**src/rtl/x_core_rv32i_mc_if.sv**
```systemverilog
// Shared instruction/data memory bus for x_core_rv32i_mc (valid/accept handshake).
interface x_core_rv32i_mc_if;
   logic        o_valid;
   logic        o_we;
   logic [31:0] o_addr;
   logic [31:0] o_data;
   logic [31:0] i_data;
   logic        i_accept;

   modport master (
      output o_valid, o_we, o_addr, o_data,
      input  i_data, i_accept
   );

   modport slave (
      input  o_valid, o_we, o_addr, o_data,
      output i_data, i_accept
   );
endinterface

```
**src/rtl/x_core_rv32i_mc.sv**
```systemverilog
// Multi-cycle RV32I core (word loads/stores only) on a single shared memory bus.
// Define X_CORE_RV32I_MC_TRAP_EN to halt on illegal instructions instead of retiring them as NOPs.
module x_core_rv32i_mc #(
   parameter logic [31:0] RESET_PC        = 32'h0000_0000,
   parameter int unsigned NUM_REGS        = 32,
   parameter bit          BYTE_ADDR_CHECK = 1'b1
) (
   input  logic                  i_clk,
   input  logic                  i_rst,
   x_core_rv32i_mc_if.master     bus,
   output logic                  o_retire,
   output logic                  o_trap
);

   localparam int unsigned RegW = $clog2(NUM_REGS);

   localparam logic [6:0] OpLui    = 7'b0110111;
   localparam logic [6:0] OpAuipc  = 7'b0010111;
   localparam logic [6:0] OpJal    = 7'b1101111;
   localparam logic [6:0] OpJalr   = 7'b1100111;
   localparam logic [6:0] OpBranch = 7'b1100011;
   localparam logic [6:0] OpLoad   = 7'b0000011;
   localparam logic [6:0] OpStore  = 7'b0100011;
   localparam logic [6:0] OpImm    = 7'b0010011;
   localparam logic [6:0] OpReg    = 7'b0110011;

`ifdef X_CORE_RV32I_MC_TRAP_EN
   localparam bit TrapEn = 1'b1;
`else
   localparam bit TrapEn = 1'b0;
`endif

   typedef enum logic [2:0] {StFetch, StDecode, StExecute, StMem, StHalt} state_e;

   state_e      state_q, state_d;
   logic [31:0] pc_q, pc_d, ir_q, ir_d;
   logic [31:0] rs1_q, rs1_d, rs2_q, rs2_d, imm_q, imm_d, addr_q, addr_d;
   logic        illegal_q, illegal_d;
   logic [31:0] regs_q [NUM_REGS];

   logic [6:0]      opcode, funct7;
   logic [4:0]      rd, rs1, rs2;
   logic [2:0]      funct3;
   logic [RegW-1:0] rd_a, rs1_a, rs2_a;

   assign opcode = ir_q[6:0];
   assign rd     = ir_q[11:7];
   assign funct3 = ir_q[14:12];
   assign rs1    = ir_q[19:15];
   assign rs2    = ir_q[24:20];
   assign funct7 = ir_q[31:25];
   assign rd_a   = rd[RegW-1:0];
   assign rs1_a  = rs1[RegW-1:0];
   assign rs2_a  = rs2[RegW-1:0];

   // Decode: immediate format, legality and register-index range.
   logic [31:0] imm_dec;
   logic        uses_rd, uses_rs1, uses_rs2, legal_op, dec_illegal;

   always_comb begin
      imm_dec  = '0;
      uses_rd  = 1'b0;
      uses_rs1 = 1'b0;
      uses_rs2 = 1'b0;
      legal_op = 1'b0;
      case (opcode)
         OpLui, OpAuipc: begin
            imm_dec  = {ir_q[31:12], 12'b0};
            uses_rd  = 1'b1;
            legal_op = 1'b1;
         end
         OpJal: begin
            imm_dec  = {{11{ir_q[31]}}, ir_q[31], ir_q[19:12], ir_q[20], ir_q[30:21], 1'b0};
            uses_rd  = 1'b1;
            legal_op = 1'b1;
         end
         OpJalr, OpLoad: begin
            imm_dec  = {{20{ir_q[31]}}, ir_q[31:20]};
            uses_rd  = 1'b1;
            uses_rs1 = 1'b1;
            legal_op = (opcode == OpJalr) ? (funct3 == 3'b000) : (funct3 == 3'b010);
         end
         OpBranch: begin
            imm_dec  = {{19{ir_q[31]}}, ir_q[31], ir_q[7], ir_q[30:25], ir_q[11:8], 1'b0};
            uses_rs1 = 1'b1;
            uses_rs2 = 1'b1;
            legal_op = (funct3[2:1] != 2'b01);
         end
         OpStore: begin
            imm_dec  = {{20{ir_q[31]}}, ir_q[31:25], ir_q[11:7]};
            uses_rs1 = 1'b1;
            uses_rs2 = 1'b1;
            legal_op = (funct3 == 3'b010);
         end
         OpImm: begin
            imm_dec  = {{20{ir_q[31]}}, ir_q[31:20]};
            uses_rd  = 1'b1;
            uses_rs1 = 1'b1;
            if (funct3 == 3'b001)      legal_op = (funct7 == 7'h00);
            else if (funct3 == 3'b101) legal_op = (funct7 == 7'h00) || (funct7 == 7'h20);
            else                       legal_op = 1'b1;
         end
         OpReg: begin
            uses_rd  = 1'b1;
            uses_rs1 = 1'b1;
            uses_rs2 = 1'b1;
            legal_op = (funct7 == 7'h00) ||
                       ((funct7 == 7'h20) && ((funct3 == 3'b000) || (funct3 == 3'b101)));
         end
         default: ;
      endcase
      dec_illegal = !legal_op ||
                    (uses_rd  && ({27'b0, rd}  >= NUM_REGS)) ||
                    (uses_rs1 && ({27'b0, rs1} >= NUM_REGS)) ||
                    (uses_rs2 && ({27'b0, rs2} >= NUM_REGS));
   end

   logic [31:0] rs1_rd, rs2_rd;
   assign rs1_rd = (rs1 == 5'd0) ? 32'd0 : regs_q[rs1_a];
   assign rs2_rd = (rs2 == 5'd0) ? 32'd0 : regs_q[rs2_a];

   // Execute datapath, all from the operand registers latched in DECODE.
   logic [31:0] op_b, alu, ea, pc_imm, pc_4;
   logic        is_reg, taken, misaligned;

   assign is_reg = (opcode == OpReg);
   assign op_b   = is_reg ? rs2_q : imm_q;
   assign ea     = rs1_q + imm_q;
   assign pc_imm = pc_q + imm_q;
   assign pc_4   = pc_q + 32'd4;

   always_comb begin
      alu = '0;
      case (funct3)
         3'b000: alu = (is_reg && ir_q[30]) ? (rs1_q - op_b) : (rs1_q + op_b);
         3'b001: alu = rs1_q << op_b[4:0];
         3'b010: alu = {31'b0, $signed(rs1_q) < $signed(op_b)};
         3'b011: alu = {31'b0, rs1_q < op_b};
         3'b100: alu = rs1_q ^ op_b;
         3'b101: alu = ir_q[30] ? 32'($signed(rs1_q) >>> op_b[4:0]) : (rs1_q >> op_b[4:0]);
         3'b110: alu = rs1_q | op_b;
         default: alu = rs1_q & op_b;
      endcase
   end

   always_comb begin
      taken = 1'b0;
      case (funct3)
         3'b000:  taken = (rs1_q == rs2_q);
         3'b001:  taken = (rs1_q != rs2_q);
         3'b100:  taken = ($signed(rs1_q) <  $signed(rs2_q));
         3'b101:  taken = ($signed(rs1_q) >= $signed(rs2_q));
         3'b110:  taken = (rs1_q <  rs2_q);
         3'b111:  taken = (rs1_q >= rs2_q);
         default: taken = 1'b0;
      endcase
   end

   // Targets are always word-masked; with the check on, a set bit 1 traps before use.
   assign misaligned = BYTE_ADDR_CHECK &&
      ((((opcode == OpJal) || ((opcode == OpBranch) && taken)) && pc_imm[1]) ||
       ((opcode == OpJalr) && ea[1]) ||
       (((opcode == OpLoad) || (opcode == OpStore)) && (ea[1:0] != 2'b00)));

   logic        wr_en, retire;
   logic [31:0] wr_data;

   always_comb begin
      state_d   = state_q;
      pc_d      = pc_q;
      ir_d      = ir_q;
      rs1_d     = rs1_q;
      rs2_d     = rs2_q;
      imm_d     = imm_q;
      addr_d    = addr_q;
      illegal_d = illegal_q;
      wr_en     = 1'b0;
      wr_data   = '0;
      retire    = 1'b0;
      case (state_q)
         StFetch: begin
            if (bus.i_accept) begin
               ir_d    = bus.i_data;
               state_d = StDecode;
            end
         end
         StDecode: begin
            rs1_d     = rs1_rd;
            rs2_d     = rs2_rd;
            imm_d     = imm_dec;
            illegal_d = dec_illegal;
            state_d   = (dec_illegal && TrapEn) ? StHalt : StExecute;
         end
         StExecute: begin
            if (illegal_q || misaligned) begin
               if (TrapEn) begin
                  state_d = StHalt;
               end else begin
                  pc_d    = pc_4;
                  retire  = 1'b1;
                  state_d = StFetch;
               end
            end else begin
               state_d = StFetch;
               pc_d    = pc_4;
               retire  = 1'b1;
               wr_en   = 1'b1;
               case (opcode)
                  OpLui:   wr_data = imm_q;
                  OpAuipc: wr_data = pc_imm;
                  OpJal: begin
                     wr_data = pc_4;
                     pc_d    = {pc_imm[31:2], 2'b00};
                  end
                  OpJalr: begin
                     wr_data = pc_4;
                     pc_d    = {ea[31:2], 2'b00};
                  end
                  OpBranch: begin
                     wr_en = 1'b0;
                     if (taken) pc_d = {pc_imm[31:2], 2'b00};
                  end
                  OpLoad, OpStore: begin
                     wr_en   = 1'b0;
                     retire  = 1'b0;
                     pc_d    = pc_q;
                     addr_d  = {ea[31:2], 2'b00};
                     state_d = StMem;
                  end
                  default: wr_data = alu;
               endcase
            end
         end
         StMem: begin
            if (bus.i_accept) begin
               if (opcode == OpLoad) begin
                  wr_en   = 1'b1;
                  wr_data = bus.i_data;
               end
               pc_d    = pc_4;
               retire  = 1'b1;
               state_d = StFetch;
            end
         end
         default: ;
      endcase
   end

   always_ff @(posedge i_clk) begin
      if (i_rst) begin
         state_q   <= StFetch;
         pc_q      <= RESET_PC;
         ir_q      <= '0;
         rs1_q     <= '0;
         rs2_q     <= '0;
         imm_q     <= '0;
         addr_q    <= '0;
         illegal_q <= 1'b0;
      end else begin
         state_q   <= state_d;
         pc_q      <= pc_d;
         ir_q      <= ir_d;
         rs1_q     <= rs1_d;
         rs2_q     <= rs2_d;
         imm_q     <= imm_d;
         addr_q    <= addr_d;
         illegal_q <= illegal_d;
      end
   end

   always_ff @(posedge i_clk) begin
      if (i_rst) begin
         for (int i = 0; i < int'(NUM_REGS); i++) regs_q[i] <= '0;
      end else if (wr_en && (rd != 5'd0)) begin
         regs_q[rd_a] <= wr_data;
      end
   end

   // Outputs are forced idle while reset is asserted so an in-flight request is dropped.
   always_comb begin
      bus.o_valid = 1'b0;
      bus.o_we    = 1'b0;
      bus.o_addr  = '0;
      bus.o_data  = '0;
      o_retire    = 1'b0;
      o_trap      = 1'b0;
      if (!i_rst) begin
         o_retire = retire;
         case (state_q)
            StFetch: begin
               bus.o_valid = 1'b1;
               bus.o_addr  = pc_q;
            end
            StMem: begin
               bus.o_valid = 1'b1;
               bus.o_we    = (opcode == OpStore);
               bus.o_addr  = addr_q;
               bus.o_data  = (opcode == OpStore) ? rs2_q : 32'd0;
            end
            StHalt:  o_trap = TrapEn;
            default: ;
         endcase
      end
   end

endmodule

```
**src/flat_wrapper.sv**
```systemverilog
// flat-port wrapper written by rule: the top's interface ports become plain ports
module x_core_rv32i_mc_flat 
#(
   parameter logic [31:0] RESET_PC        = 32'h0000_0000,
   parameter int unsigned NUM_REGS        = 32,
   parameter bit          BYTE_ADDR_CHECK = 1'b1
)
  (i_clk, i_rst, o_retire, o_trap, bus_o_valid, bus_o_we, bus_o_addr, bus_o_data, bus_i_data, bus_i_accept);
  x_core_rv32i_mc_if bus_i ();
  input  logic i_clk;
  input  logic i_rst;
  output logic o_retire;
  output logic o_trap;
  output wire logic [$bits(bus_i.o_valid)-1:0] bus_o_valid;
  output wire logic [$bits(bus_i.o_we)-1:0] bus_o_we;
  output wire logic [$bits(bus_i.o_addr)-1:0] bus_o_addr;
  output wire logic [$bits(bus_i.o_data)-1:0] bus_o_data;
  input wire logic [$bits(bus_i.i_data)-1:0] bus_i_data;
  input wire logic [$bits(bus_i.i_accept)-1:0] bus_i_accept;
  assign bus_o_valid = bus_i.o_valid;
  assign bus_o_we = bus_i.o_we;
  assign bus_o_addr = bus_i.o_addr;
  assign bus_o_data = bus_i.o_data;
  assign bus_i.i_data = bus_i_data;
  assign bus_i.i_accept = bus_i_accept;
  x_core_rv32i_mc #(.RESET_PC(RESET_PC), .NUM_REGS(NUM_REGS), .BYTE_ADDR_CHECK(BYTE_ADDR_CHECK)) u_core (.i_clk(i_clk), .i_rst(i_rst), .bus(bus_i), .o_retire(o_retire), .o_trap(o_trap));
endmodule
```
**config.mk**
```make
export PLATFORM = ihp-sg13g2
export DESIGN_NAME = x_core_rv32i_mc_flat
export DESIGN_NICKNAME = d
export VERILOG_FILES = /design/src/rtl/x_core_rv32i_mc_if.sv /design/src/rtl/x_core_rv32i_mc.sv /design/src/flat_wrapper.sv
export SDC_FILE = /design/constraint.sdc
export NUM_CORES = 2
export LEC_CHECK = 0
export ABC_AREA = 1
export CAP_MARGIN = 20
export CORE_MARGIN = 18
export CORE_UTILIZATION = 30
export CTS_CLUSTER_DIAMETER = 120
export DETAILED_ROUTE_END_ITERATION = 6
export DONT_BUFFER_PORTS = 1
export PLACE_DENSITY = 0.46
export SLEW_MARGIN = 5
export SYNTH_ARGS = -nofsm -noshare
export SYNTH_HDL_FRONTEND = slang
export SYNTH_SLANG_ARGS = --single-unit
export TNS_END_PERCENT = 10
```
**constraint.sdc**
```tcl
create_clock -name i_clk -period 4.99 [get_ports i_clk]
set_input_delay 0.499 -clock i_clk [delete_from_list [all_inputs] [get_ports i_clk]]
set_output_delay 0.499 -clock i_clk [all_outputs]
set_load 0.02 [all_outputs]
```
=== Yosys cells after proc, flatten, opt, wreduce, memory -nomap -nowiden ===
Memory sizes are Yosys's and may differ from the RTL's. A register that Yosys moved wholly into a read port is not among the register bits.
Index checks and enable logic that the tools add are counted.
Widths: inputs -> output; s select.

* Equality and inequality tests: 26
* Add/sub/neg operators: 5
* Muxes and demuxes: 58
* Shifts and indexed selects: 3
* Magnitude comparators: 6
* Bitwise operators: 4
* Reductions and logical operators: 38

{| class="wikitable"
|+ Operators by type and width
! cell !! count
|-
| $mux 32 || 16
|-
| $pmux 32 s4 || 2
|-
| $pmux 32 s7 || 1
|-
| $pmux 32 s2 || 3
|-
| $pmux 32 s5 || 1
|-
| $lt 32x32->1 || 4
|-
| $add 32x32->32 || 3
|-
| $ge 32x32->1 || 2
|-
| $add 32x3->32 const B || 1
|-
| $and 32x32->32 || 1
|-
| $eq 32x32->1 || 1
|-
| $ne 32x32->1 || 1
|-
| $or 32x32->32 || 1
|-
| $reduce_or 32->1 || 1
|-
| $shl 32x5->32 || 1
|-
| $shr 32x5->32 || 1
|-
| $sshr 32x5->32 || 1
|-
| $sub 32x32->32 || 1
|-
| $xor 32x32->32 || 1
|-
| $eq 7x6->1 const B || 4
|-
| $mux 5 || 5
|-
| $eq 7x7->1 const B || 3
|-
| $mux 1 || 21
|-
| $eq 7x5->1 const B || 2
|-
| 26 further kinds || 62
|}

* Word-level logic and storage cells: 149
* Input bits: 35
* Memories kept: 1
* Bits in registers: 194
* Output and inout bits: 68
* Bits in writable memories: 1024

{| class="wikitable"
|+ Memories
! name !! words !! bits a word !! read ports !! clocked after Yosys merged registers in !! write ports !! RTL line !! RTL
|-
| u_core.regs_q || 32 || 32 || 2 || 2 || 32 || x_core_rv32i_mc.sv:39 || <nowiki>logic [31:0] regs_q [NUM_REGS];</nowiki>
|}

=== Depth between registers and ports, before layout ===
* Word-level depth: 16
* Mapped depth: 54
* Mapped depth without buffers: 50

=== Worst setup path before layout ===
Ideal clock, no wire load.

* Path kind: register to register
* Start: register u_core.rs1_q[0]
* End: memory u_core.regs_q[16][18]
* Setup time: 0.122 ns
* Cell stages (with the launch flop): 41
* Data required time: 4.868 ns
* Path buffers: 8
* Clock period less this slack: 3.164 ns
* Path slack: 1.826 ns
* Data arrival time: 3.041 ns
* Cells stage by stage: dfrbpq_1 > buf_16 > inv_2 > nand2_1 > o21ai_1 > nand2_1 > a21o_1 > a21oi_1 > nor2b_1 > o21ai_1 > nand2b_1 > o21ai_1 > nand2_1 > nand4_1 > nand2_1 > nand3_1 > nand4_1 > nand2b_1 > (+5 left out) > buf_4 > nand2_1 > nand2_1 > buf_4 > nor3_2 > nand2_1 > a21oi_2 > o21ai_1 > buf_2 > nor4_2 > nand2_1 > inv_4 > nor2_1 > buf_8 > inv_2 > buf_8 > buf_8 > o21ai_1

{| class="wikitable"
|+ RTL lines
! what !! RTL line !! RTL
|-
| start: declaration || x_core_rv32i_mc.sv:37 || <nowiki>logic [31:0] rs1_q, rs1_d, rs2_q, rs2_d, imm_q, imm_d, addr_q, addr_d;</nowiki>
|-
| start signal: assignment || x_core_rv32i_mc.sv:263 || <nowiki>rs1_q <= rs1_d;</nowiki>
|-
| end: declaration || x_core_rv32i_mc.sv:39 ||
|}

=== Worst setup path in the final report ===
* Start: register u_core.ir_q[3]
* End: output port bus_o_data[1]

* Longest elaborated chain between the ends: 4

{| class="wikitable"
|+ Ends and longest elaborated chain
! what !! RTL line !! RTL
|-
| start: declaration || x_core_rv32i_mc.sv:36 || <nowiki>logic [31:0] pc_q, pc_d, ir_q, ir_d;</nowiki>
|-
| start signal: assignment || x_core_rv32i_mc.sv:262 || <nowiki>ir_q <= ir_d;</nowiki>
|-
| $eq 7x6->1 || x_core_rv32i_mc.sv:298 || <nowiki>bus.o_data = (opcode == OpStore) ? rs2_q : 32'd0;</nowiki>
|-
| $mux 32 || x_core_rv32i_mc.sv:298 ||
|-
| $mux 32 || x_core_rv32i_mc.sv:289 || <nowiki>case (state_q)</nowiki>
|-
| $mux 32 || x_core_rv32i_mc.sv:287 || <nowiki>if (!i_rst) begin</nowiki>
|-
| end: declaration || flat_wrapper.sv:17 || <nowiki>output wire logic [$bits(bus_i.o_data)-1:0] bus_o_data;</nowiki>
|}

No other way between the ends.

==> results by group <==
Status
  • Status: finished with violations
  • Violated checks: max-fanout violations

Placement
  • DP Worst Slack: 0.157 ns
  • Post-DP Area: 0.154 mm^2
  • DP HPWL: 450 mm
  • Placed cell count: 12.7k
  • Buffers on Ports: 0
  • Routability Congestion: between 0.5 and 0.6

Die
  • Initial core utilization: between 30% and 40%
  • CORE AREA: 0.490 mm^2
  • Die W: 738 um
  • Die area: 0.544 mm^2
  • Die Y: 738 um
  • I/O Pins: just over 100
  • Row cnt: between 150 and 200
  • Tapcell Cnt: 0

Final layout
  • Number of non-filler instances in the completed layout: 13.0k
  • Area Overhead vs Synth: 11.4%
  • Final #Nets: 13.0k
  • Finished Core Util: between 30% and 40%
  • Share of post-route cells with drive strength above 1: around 7.3%
  • Final instance area: ~0.16 mm^2

Pwr
  • PwrDens: around 160 mW/mm^2
  • VDD IR max: 0.0145 V
  • Static leakage: 20.9 uW

Setup path
  • Reg2reg setup slack: around 0.37 ns
  • Launch point of the worst path: u_core.ir_q[3]
  • Startpoint types: flop
  • Setup crit end kind: output port
  • Reg2Reg Launch Point: u_core.ir_q[3]
  • Worst-path fanout max: 8
  • R2R cell count: 44
  • CP arrival: around 4.2 ns
  • CP required: roughly 4.5 ns
  • Critical path class: flop to output port
  • Reg2reg end: u_core.regs_q[14][21]

Hold path
  • Tightest Hold Check Type: primary input to flop
  • Hold EP: u_core.ir_q[29]
  • Hold Path Origin: bus_i_data[29]
  • Hold Crit Depth: 2

Detailed routing
  • DRC viols: 0
  • Antenna-violating nets left: 0
  • Routed WL: around 560 mm
  • Via count: 86.3k
  • Vias/cell: roughly 6.7
  • Iteration count of the initial detailed-routing pass: 5
  • DRT iter0 DRCs: between 7k and 8k
  • Routed WL per cell: around 43 um

CTS
  • Clk slew on worst S/H paths: 0.03 ns
  • Root Buffer: buf_16
  • Sink Count: roughly 1.2k
  • CTS tree: done
  • Worst-Skew Late Latency: ~0.47 ns
  • CTS Buf Count: around 200
  • Longest Clk Path Bufs: 4
  • H-tree depth: 5

STA
  • Setup WS post-layout: 0.326 ns
  • RSZ-0062 raised after global routing: yes
  • Setup Viol. Count Final: 0
  • Fin crit share: between 90% and 100%
  • Actual slew at the worst max-slew pin: roughly 0.83 ns
  • Rel. slew slack: between 60% and 70%
  • Slew Viols, Final: 0
  • Fmax achieved: between 0.2 and 0.25 GHz
  • Hold Violations, Final: 0
  • Clk_skew: roughly 0.029 ns
  • Pins over their fanout limit: 2
  • Min Tclk post-route: ~4.7 ns

Yosys
  • Post-synthesis register bit count: between 1k and 1.5k
  • Yosys top cell area share: approximately two fifths
  • Yosys top cell by area: dfrbpq_1
  • Syn avg cell area: ~13 um^2
  • Yosys cell types: 40
  • Prevailing post-synth register cell: dfrbpq_1
  • Cell Area, Synth: 0.148 mm^2
  • Mapped Cells: about 11k
  • Sequential area share after synthesis: about two fifths
  • Ys Warns: 1
  • Top post-synthesis cells by area: dfrbpq_1 (40%), o21ai_1 (11%), nand2_1 (9.9%)

Run
  • Max_cap viols: 0

GRT
  • Initial antenna violation count: 3
  • Number of global-route vias before repair: 82.1k
  • Grt ovf: 0
  • First-pass GRT wire length: ~760 mm
  • Tot GR Track Use: 12.7%
  • Largest net degree at the start of global routing: about 180
per-stage QoR:
| step | total power, uW | TNS (ns) | hold WS (ns) |
|---|---|---|---|
| CTS | 25600 | 0 | 0.00361 |
| global placement | 16000 | 0 | 0.276 |
| detailed placement | 16000 | 0 | 0.279 |
| floorplan | 14900 | 0 | 0.266 |
| finish | 25700 | 0 | 0.204 |
| global route | 26300 | -0.364 | 0.0282 |
what timing repair did:
action | CTS | global route
setup endpoints to repair | 0 | 333
endpoints found under the hold margin | 7 | 0
setup buffers | 0 | 8
hold buffers | 6 | 0
gates resized for setup | 0 | 8
sequential cells by signal (all words and copies together) (netlist names), named ones only:
signal,count
u_core.regs_q,992
u_core.rs2_q,32
u_core.ir_q,32
u_core.illegal_q,1
u_core.pc_q,30
u_core.imm_q,32
u_core.state_q,2
u_core.addr_q,30
u_core.rs1_q,32
synthesized netlist by cell type, types with 8 or more instances:
| library cell | count |
|---|---|
| a21o_1 | 56 |
| a21oi_1 | 1160 |
| a21oi_2 | 8 |
| a221oi_1 | 373 |
| a22oi_1 | 179 |
| and2_1 | 29 |
| and3_1 | 19 |
| buf_1 | 775 |
| buf_16 | 64 |
| buf_2 | 85 |
| buf_4 | 99 |
| buf_8 | 84 |
| dfrbpq_1 | 1193 |
| inv_1 | 1342 |
| inv_2 | 57 |
| inv_4 | 49 |
| mux2_1 | 31 |
| nand2_1 | 2008 |
| nand2_2 | 359 |
| nand2b_1 | 107 |
| nand2b_2 | 19 |
| nand3_1 | 458 |
| nand3b_1 | 23 |
| nand4_1 | 39 |
| nor2_1 | 606 |
| nor2_2 | 28 |
| nor2b_1 | 79 |
| nor3_1 | 118 |
| nor3_2 | 9 |
| nor4_1 | 16 |
| o21ai_1 | 1783 |
| xnor2_1 | 36 |
| xor2_1 | 14 |
placed cells by master, fill, tap and decap left out, types with 23 or more instances in the layout:
cell / instances
a221oi_1: 373
nor2_1: 606
a22oi_1: 179
nor3_1: 116
nand3_1: 458
inv_1: 1347
buf_4: 33
buf_16: 213
nand2_1: 2006
a21oi_1: 1160
inv_2: 58
mux2_1: 31
o21ai_1: 1783
dfrbpq_1: 1193
tiehi: 1193
xnor2_1: 36
nor2_2: 28
inv_4: 50
nand3b_1: 23
a21o_1: 56
nor2b_1: 79
nand4_1: 39
buf_1: 1150
and2_1: 29
nand2_2: 361
nand2b_1: 107
buf_2: 109
buf_8: 50
per-layer routing:
layer	GRT usage, %	vias to the layer above	wire length, um
Metal1	-	40300	-
Metal2	28.1	41300	248000
Metal3	21.7	4519	261000
Metal4	1.48	157	44500
Metal5	0.197	-	3330
layout make-up:
cell class	instances	area, um^2
multi-input cells	7564	68200
clock inverters	7	41.7
tie cells	1196	8680
clock buffers	213	9660
inverters	1449	8270
flip-flops and latches	1193	58400
diodes	8	43.5
fillers	33200	326000
repair buffers	1348	11100
worst max path at each step:
stage | end | slack, ns
3_5_place_dp | u_core.regs_q[18][21] | 0.16
4_1_cts | u_core.regs_q[2][10] | 0.13
5_1_grt | bus_o_data[2] | -0.1
6_report | bus_o_data[1] | 0.33
2_1_floorplan | u_core.regs_q[16][18] | 1.83
3_3_place_gp | u_core.regs_q[16][21] | 0.13
kinds of logic after synthesis:
family / share of synthesized area, %
AOI/OAI and AO/OA: 23.6
and+or+nand+nor: 21.7
buffers and inverters: 14.2
other: 0.00983
muxes: 0.381
DFF: 39.6
xor gates and xnor gates: 0.492
where the power goes:
group          internal, uW  switching, uW
Clock                  6220           3410
Combinational           706           2190
Sequential            13000           99.8
Total                 20000           5700
worst max-delay path, cell delays in order (launching register included):
cell      delay (ns)
dfrbpq_1        0.22
inv_2           0.04
nand2_1         0.06
nor2_2          0.09
buf_1           0.19
inv_1           0.08
nor3_1          0.32
inv_1           0.23
nor2_1          0.15
inv_1           0.19
nor2_1          0.44
inv_1           0.34
buf_1           0.29
buf_1           0.28
buf_1           0.26
nor2_1          0.52
No activity file was read; power rests on OpenSTA's default activity.
